<file path="config.mk">
export PLATFORM = ihp-sg13g2
export DESIGN_NAME = status_skip_unit_flat
export DESIGN_NICKNAME = d
export VERILOG_FILES = /design/src/rtl/status_skip_unit_if.sv /design/src/rtl/status_skip_unit.sv /design/src/flat_wrapper.sv
export SDC_FILE = /design/constraint.sdc
export NUM_CORES = 1
export LEC_CHECK = 0
export BUFFER_PORTS_ARGS = -buffer_cell sg13g2_buf_4
export CAP_MARGIN = 25
export CORE_AREA = 20 20 83 86
export CTS_CLUSTER_DIAMETER = 150
export DETAILED_ROUTE_END_ITERATION = 8
export DIE_AREA = 0 0 103 106
export PLACE_DENSITY = 0.67
export SYNTH_ARGS = -nofsm -noshare
export SYNTH_HDL_FRONTEND = slang
export SYNTH_SLANG_ARGS = --single-unit
export TNS_END_PERCENT = 5
</file>
<file path="constraint.sdc">
create_clock -name clk -period 1.05 [get_ports clk]
set_input_delay 0.0525 -clock clk [delete_from_list [all_inputs] [get_ports clk]]
set_output_delay 0.0525 -clock clk [all_outputs]
set_load 0.01 [all_outputs]
</file>
<file path="src/rtl/status_skip_unit_if.sv">
// status_skip_unit_if
//   Bundles the controller/datapath signals of the status-register and
//   skip-condition block.
//   master : drives IR, flag load mask, source selects and the ARU/LGU
//            results; observes SR, enSKP and flagsChanged.
//   slave  : the status_skip_unit itself.
interface status_skip_unit_if #(
  parameter int W = 16
);
  logic [15:0]  inst;
  logic [3:0]   ldSR;
  logic         selSET_SR;
  logic         selARU_SR;
  logic         selLGU_SR;
  logic [W-1:0] aruResult;
  logic         aruCarry;
  logic         aruOverflow;
  logic [W-1:0] lguResult;
  logic [3:0]   SR;
  logic         enSKP;
  logic         flagsChanged;

  modport master (
    output inst, ldSR, selSET_SR, selARU_SR, selLGU_SR,
           aruResult, aruCarry, aruOverflow, lguResult,
    input  SR, enSKP, flagsChanged
  );

  modport slave (
    input  inst, ldSR, selSET_SR, selARU_SR, selLGU_SR,
           aruResult, aruCarry, aruOverflow, lguResult,
    output SR, enSKP, flagsChanged
  );
endinterface

</file>
<file path="src/rtl/status_skip_unit.sv">
// status_skip_unit
//   Holds the processor flags {Z,N,C,V}, reloads them under a per-flag mask
//   from the SET immediate, the ARU result or the LGU result (that priority),
//   and evaluates the SKP condition of the current IR against the registered
//   flags.
// Ports
//   clk, rst : system clock, synchronous active-high reset
//   bus      : status_skip_unit_if.slave
//              in : inst, ldSR, selSET_SR, selARU_SR, selLGU_SR,
//                   aruResult, aruCarry, aruOverflow, lguResult
//              out: SR (registered), enSKP (combinational),
//                   flagsChanged (registered pulse)
module status_skip_unit #(
  parameter int W = 16
) (
  input  logic                 clk,
  input  logic                 rst,
  status_skip_unit_if.slave    bus
);

  logic [3:0] sr_p0;
  logic       chg_p0;
  logic [3:0] cand;
  logic [3:0] sr_next;

  // Per-bit merge: loaded flags take the candidate, the rest hold.
  function automatic logic [3:0] mask_load(input logic [3:0] cur,
                                           input logic [3:0] nxt,
                                           input logic [3:0] en);
    return (nxt & en) | (cur & ~en);
  endfunction

  // SKP decode: opcode F5, M = inst[7:4] selects tested flags, P = inst[3:0]
  // gives the required level. An empty mask is an unconditional skip.
  function automatic logic skip_eval(input logic [15:0] ir,
                                     input logic [3:0]  sr);
    logic [3:0] ok;
    ok = ~ir[7:4] | ~(sr ^ ir[3:0]);
    return (ir[15:8] == 8'hF5) && (&ok);
  endfunction

  // Candidate selection. Results are only looked at when their select is
  // active and some flag is actually loading, so an X on an idle source
  // never reaches the flops.
  always_comb begin
    cand = sr_p0;
    if (bus.ldSR != 4'b0000) begin
      if (bus.selSET_SR)
        cand = bus.inst[3:0];
      else if (bus.selARU_SR)
        cand = {(bus.aruResult == '0), bus.aruResult[W-1],
                bus.aruCarry, bus.aruOverflow};
      else if (bus.selLGU_SR)
        cand = {(bus.lguResult == '0), bus.lguResult[W-1], 2'b00};
    end
    sr_next = mask_load(sr_p0, cand, bus.ldSR);
  end

  // Stage p0: flag register and change pulse
  always_ff @(posedge clk) begin
    if (rst) begin
      sr_p0  <= 4'b0000;
      chg_p0 <= 1'b0;
    end else begin
      sr_p0  <= sr_next;
      chg_p0 <= (sr_next != sr_p0);
    end
  end

  assign bus.SR           = sr_p0;
  assign bus.flagsChanged = chg_p0;
  // Uses the registered flags only; a load in this cycle is not seen yet.
  assign bus.enSKP        = skip_eval(bus.inst, sr_p0);

endmodule

</file>
<file path="src/flat_wrapper.sv">
// flat-port wrapper written by rule: the top's interface ports become plain ports
module status_skip_unit_flat 
#(
  parameter int W = 16
)
  (clk, rst, bus_inst, bus_ldSR, bus_selSET_SR, bus_selARU_SR, bus_selLGU_SR, bus_aruResult, bus_aruCarry, bus_aruOverflow, bus_lguResult, bus_SR, bus_enSKP, bus_flagsChanged);
  status_skip_unit_if #(.W(W)) bus_i ();
  input  logic clk;
  input  logic rst;
  input wire logic [$bits(bus_i.inst)-1:0] bus_inst;
  input wire logic [$bits(bus_i.ldSR)-1:0] bus_ldSR;
  input wire logic [$bits(bus_i.selSET_SR)-1:0] bus_selSET_SR;
  input wire logic [$bits(bus_i.selARU_SR)-1:0] bus_selARU_SR;
  input wire logic [$bits(bus_i.selLGU_SR)-1:0] bus_selLGU_SR;
  input wire logic [$bits(bus_i.aruResult)-1:0] bus_aruResult;
  input wire logic [$bits(bus_i.aruCarry)-1:0] bus_aruCarry;
  input wire logic [$bits(bus_i.aruOverflow)-1:0] bus_aruOverflow;
  input wire logic [$bits(bus_i.lguResult)-1:0] bus_lguResult;
  output wire logic [$bits(bus_i.SR)-1:0] bus_SR;
  output wire logic [$bits(bus_i.enSKP)-1:0] bus_enSKP;
  output wire logic [$bits(bus_i.flagsChanged)-1:0] bus_flagsChanged;
  assign bus_i.inst = bus_inst;
  assign bus_i.ldSR = bus_ldSR;
  assign bus_i.selSET_SR = bus_selSET_SR;
  assign bus_i.selARU_SR = bus_selARU_SR;
  assign bus_i.selLGU_SR = bus_selLGU_SR;
  assign bus_i.aruResult = bus_aruResult;
  assign bus_i.aruCarry = bus_aruCarry;
  assign bus_i.aruOverflow = bus_aruOverflow;
  assign bus_i.lguResult = bus_lguResult;
  assign bus_SR = bus_i.SR;
  assign bus_enSKP = bus_i.enSKP;
  assign bus_flagsChanged = bus_i.flagsChanged;
  status_skip_unit #(.W(W)) u_core (.clk(clk), .rst(rst), .bus(bus_i));
endmodule
</file>
# Word level (Yosys, flattened, before mapping)
# Cells that the tools add are included.
# Widths: inputs -> output; s select.
# totals
register_bits	5
latch_bits	0
mem_bits_rw	0
romBits	0
in_bits	59
out_inout_bits	6
elab_cells	21
memories	0
# op_classes
add_sub_neg	0
mul	0
div_mod_pow	0
magnitude_cmp	0
eq_ne	2
n_shift	0
muxes	4
bitwise	8
reduce_logical	5
# op_table
op	count
$logic_not 16->1	2
$mux 4	4
$not 4->4	3
$and 4x4->4	2
$eq 8x8->1 const B	1
$or 4x4->4	2
$ne 4x4->1	1
$reduce_and 4->1	1
$reduce_bool 4->1	1
$xor 4x4->4	1
$logic_and 1x1->1	1

# Logic depth before layout (Yosys ltp)
# depth
ltp_word	8
depth_mapped	6
mapped_depth_nobuf	6

# Worst setup path before layout
# No wires, ideal clock.
# synth_path
kind	register -> register
startpoint	register u_core.sr_p0[2] (netlist: u_core.bus.SR[2])
endpoint	register u_core.chg_p0 (netlist: u_core.bus.flagsChanged)
setup_ns	0.121
arrival_time_ns	0.830
required_time_ns	0.929
setup_slack_ns	0.099
stages_incl_launch_ff	7
n_path_buf	0
synth_period_minus_slack_ns	0.951
path_cell_list	dfrbpq_1 mux2_1 o21ai_1 o21ai_1 mux2_1 a21o_1 nand3_1
# synth_between
elab_chain_cells	7
elab_cells_between_ends	8
classes_between	eq/ne (1); mux (4); bitwise (3)
# synth_rtl
element	line_no	rtl
start, declared	status_skip_unit.sv:21	logic [3:0] sr_p0;
start signal, assigned	status_skip_unit.sv:65	sr_p0 <= sr_next;
$mux 4	status_skip_unit.sv:53	else if (bus.selLGU_SR)
$mux 4	status_skip_unit.sv:50	else if (bus.selARU_SR)
$mux 4	status_skip_unit.sv:48	if (bus.selSET_SR)
$mux 4	status_skip_unit.sv:47	if (bus.ldSR != 4'b0000) begin
$and 4x4->4	status_skip_unit.sv:30	return (nxt & en) | (cur & ~en);
$or 4x4->4	status_skip_unit.sv:30	
$ne 4x4->1 (*)	status_skip_unit.sv:66	chg_p0 <= (sr_next != sr_p0);
end signal, assigned	status_skip_unit.sv:66	
end, declared	status_skip_unit.sv:22	logic chg_p0;
# Every way passes the cells marked *; elsewhere a longest branch is shown, timed or not.
# A chain may end at the register's enable or synchronous reset.

# Final worst setup path
# layout_path
startpoint	register u_core.sr_p0[0] (netlist: u_core.bus.SR[0])
endpoint	register u_core.chg_p0 (netlist: u_core.bus.flagsChanged)
# Same word-level chain as after synthesis.

==> metrics.log <==
INFO  metric synth_most_common_cell = sg13g2_nor4_1
INFO  metric yosys_register_bits = 5
INFO  metric synth_area_per_cell = 12.52 µm²
INFO  metric synth.lib_cells_used.distinct = 23
INFO  metric slowest_delay = 250 ps
INFO  metric timing_max_transition_violations_final = 0
INFO  metric timing.critical_path.from_type = register
INFO  metric synth_largest_area_cell = sg13g2_dfrbpq_1
INFO  metric largest_net_degree_at_the_start_of_global_routing = 9
INFO  metric layout-area-overhead-vs-synth = 103.7%
INFO  metric htree_num_levels = 1
INFO  metric netlist_instances = 79
INFO  metric synth_area = 988.8 µm²
INFO  metric vias_in_the_first_global_route = 843
INFO  metric die_width = 103 µm
INFO  metric post_synthesis_sequential_area_ratio = 0.2478
INFO  metric timing_worst_slew_pin_value = 171.5 ps
INFO  metric globalplace.congestion = 0.5949
INFO  metric min_to = u_core.bus.SR[3]$_SDFF_PP0_
INFO  metric power_density = 305.6 nW/µm²
INFO  metric num_tap_cells = 0
INFO  metric share_of_cells_above_drive_strength_1 = 0.4610
INFO  metric rsz0062_at_grt = no
INFO  metric drtIter0Drc = 39
INFO  metric final-hold-violation-count = 0
INFO  metric worstPathRequired = 1070 ps
INFO  metric grt_busiest_layer = Metal2
INFO  metric route.antenna.remaining_nets = 0
INFO  metric finClkSkew = 2.867 ps
INFO  metric tritoncts.num_buffers = 3
INFO  metric tritoncts = done
INFO  metric final-setup-viol-count = 0
INFO  metric fanout_violations = 0
INFO  metric ctsLongestPathBuffers = 2
INFO  metric synth_area_leaders = sg13g2_dfrbpq_1, sg13g2_nor4_1, sg13g2_xor2_1, sg13g2_a21oi_1, sg13g2_a22oi_1
INFO  metric worst_setup_path_end_kind = register
INFO  metric track_usage = 0.05375
INFO  metric layout.cell_area.non_filler = 2014 µm²
INFO  metric io-pin-count = 65
INFO  metric power_leakage = 125.6 nW
INFO  metric post_dp_cell_area = 1947 µm²
INFO  metric detailroute.via_count = 760
INFO  metric criticalPathCategory = register to register
INFO  metric synthDominantCellAreaShare = 0.2478
INFO  metric period_minus_slack = 955.3 ps
INFO  metric port-buffer-count = 64
INFO  metric finalHoldWorstSlack = 57.12 ps
INFO  metric count_of_antenna_diodes_in_the_layout = 0
INFO  metric globalRoutemetal4Util = 0
INFO  metric vdd.ir_drop.worst = 0.002660 V
INFO  metric tns = 0 ps
INFO  metric initial_cell_density_of_the_core = 0.2620
INFO  metric status = finished clean
INFO  metric max_freq = 1047 MHz
INFO  metric gr-usage-metal2 = 0.1444
INFO  metric clock-sinks = 5
INFO  metric vias_per_cell = 4.935
INFO  metric cpMaxStageDelayCell = sg13g2_dfrbpq_1
INFO  metric finalNetCount = 214
INFO  metric cts.clk_slew.worst_paths = 40 ps
INFO  metric grt_pass1_wl = 6127 µm
INFO  metric detail_route.wirelength = 4026 µm
INFO  metric r2r-end = u_core.bus.flagsChanged$_SDFF_PP0_
INFO  metric hold_path_depth = 2
INFO  metric dp.final_hpwl = 3748 µm
INFO  metric chipHeight = 106 µm
INFO  metric clock_latency = 140 ps
INFO  metric grtUsagemetal3 = 0.08032
INFO  metric rows = 16
INFO  metric slew_headroom = 0.9316
INFO  metric floorplan_die_area = 10920 µm²
INFO  metric grt_antenna_before_repair = 0
INFO  metric drcViolationCount = 0
INFO  metric instances_no_fill = 154
INFO  metric dr.pass1.iters = 4
INFO  metric timing.hold.worst.class = input port to register
INFO  metric reg2reg_depth = 6
INFO  metric finalCritPeriodShare = 0.9098
INFO  metric worstPathArrival = 980 ps
INFO  metric final.fill_count = 232
INFO  metric ys_dominant_reg_cell = sg13g2_dfrbpq_1
INFO  metric regToRegSetupSlack = 90 ps
INFO  metric worst_path_fanout_max = 6
INFO  metric rr_startpoint = u_core.bus.SR[0]$_SDFF_PP0_
INFO  metric synth.yosys.warnings = 1
INFO  metric cts_root_buffer = sg13g2_buf_2
INFO  metric max_cap_viol_count = 0
INFO  metric synthTopCellsByCount = sg13g2_nor4_1, sg13g2_a21oi_1, sg13g2_nand2_1
INFO  metric crit_chain = xor2_1 -> a22oi_1 -> nor2b_1 -> nor3_2 -> a21o_1 -> nand3_1
INFO  metric cts_hold_repair.buffers = 0
INFO  metric timing.hold.worst.start = rst
INFO  metric globalRoute.totalOverflow = 0
INFO  metric routed_wire_length_per_instance = 26.14 µm
INFO  metric place_inst = 148
INFO  metric core-area = 3774 µm²
## cell type report
class                           instances  area [µm²]  area share
Clock buffer                            3       27.22     0.01351
Timing Repair Buffer                   68       974.3      0.4838
Inverter                                4       21.77     0.01081
Tie cell                                5       36.29     0.01802
Sequential cell                         5       248.6      0.1234
Clock inverter                          1       5.443    0.002703
Multi-Input combinational cell         68       700.4      0.3477
## registers in the layout, summed over array words and instances (netlist names)
signal,flops
u_core.bus.flagsChanged,1
u_core.bus.SR,4
## worst max path at each step
stage | endpoint | cells after the start | slack [ps] | start
2_1_floorplan | u_core.bus.flagsChanged$_SDFF_PP0_ | 6 | 100 | u_core.bus.SR[2]$_SDFF_PP0_
3_3_place_gp | u_core.bus.flagsChanged$_SDFF_PP0_ | 7 | 90 | bus_lguResult[8]
3_5_place_dp | u_core.bus.flagsChanged$_SDFF_PP0_ | 7 | 70 | bus_lguResult[15]
4_1_cts | bus_enSKP | 6 | 20 | u_core.bus.SR[2]$_SDFF_PP0_
5_1_grt | bus_enSKP | 6 | 1 | u_core.bus.SR[2]$_SDFF_PP0_
6_report | u_core.bus.flagsChanged$_SDFF_PP0_ | 6 | 90 | u_core.bus.SR[0]$_SDFF_PP0_
## per-layer routing
layer,vias up,part of all wire,wire [µm]
Metal2,316,0.59,2365
Metal3,2,0.41,1657
Metal5,-,0,0
Metal4,0,0.00075,3
Metal1,442,-,-
## worst max-delay path, delay by kind of cell (launching register included)
| kind | cells | cell delay, ps |
|---|---|---|
| flip-flops | 1 | 250 |
| AO/OA/AOI/OAI | 2 | 240 |
| AND/OR/NAND/NOR | 3 | 220 |
| XOR/XNOR | 1 | 130 |
## logic make-up (layout without fill, tap and decap cells)
group           Yosys count  in the layout  share of synthesized area
compound gates           19             19                     0.1925
mux                       2              2                    0.03670
flops                     5              5                     0.2478
buf+inv                   5             76                    0.03670
other cells               1              5                   0.007341
xor+xnor                  6              6                    0.08809
simple gates             41             41                     0.3909
## power by group
group          total (mW)  switching, mW  internal [mW]
clock network       0.106         0.0475         0.0588
logic               0.226         0.0710          0.155
registers           0.283        0.00881          0.274
total               0.615          0.127          0.488
## cell usage in the layout (no fill, tap or decap), drive strengths merged, types with 3 or more instances in the layout
| master | synthesis | final |
|---|---|---|
| nand2 | 7 | 7 |
| inv | 4 | 5 |
| tiehi | 1 | 5 |
| nor2b | 3 | 3 |
| xor2 | 6 | 6 |
| nor2 | 5 | 5 |
| nor3 | 4 | 4 |
| a22oi | 5 | 5 |
| nand3 | 4 | 4 |
| buf | 1 | 71 |
| nand2b | 4 | 4 |
| a21oi | 7 | 7 |
| nor4 | 9 | 9 |
| dfrbpq | 5 | 5 |
| o21ai | 5 | 5 |
## timing repair
action                                  in CTS  in global routing
endpoints found under the setup margin       0                  1
setup buffers                                0                  2
resized for setup                            0                  4
## through the flow
step	worst slack (ps)	power, mW	utilization
5_1_grt	1.498	0.6508	0.5337
2_1_floorplan	99.11	0.3477	-
4_1_cts	24.94	0.6138	0.5245
6_report	94.66	0.6154	0.5337
3_5_place_dp	69.25	0.5057	0.5159
3_3_place_gp	94.01	0.5003	0.5159
(Power assumes the default switching activity.)
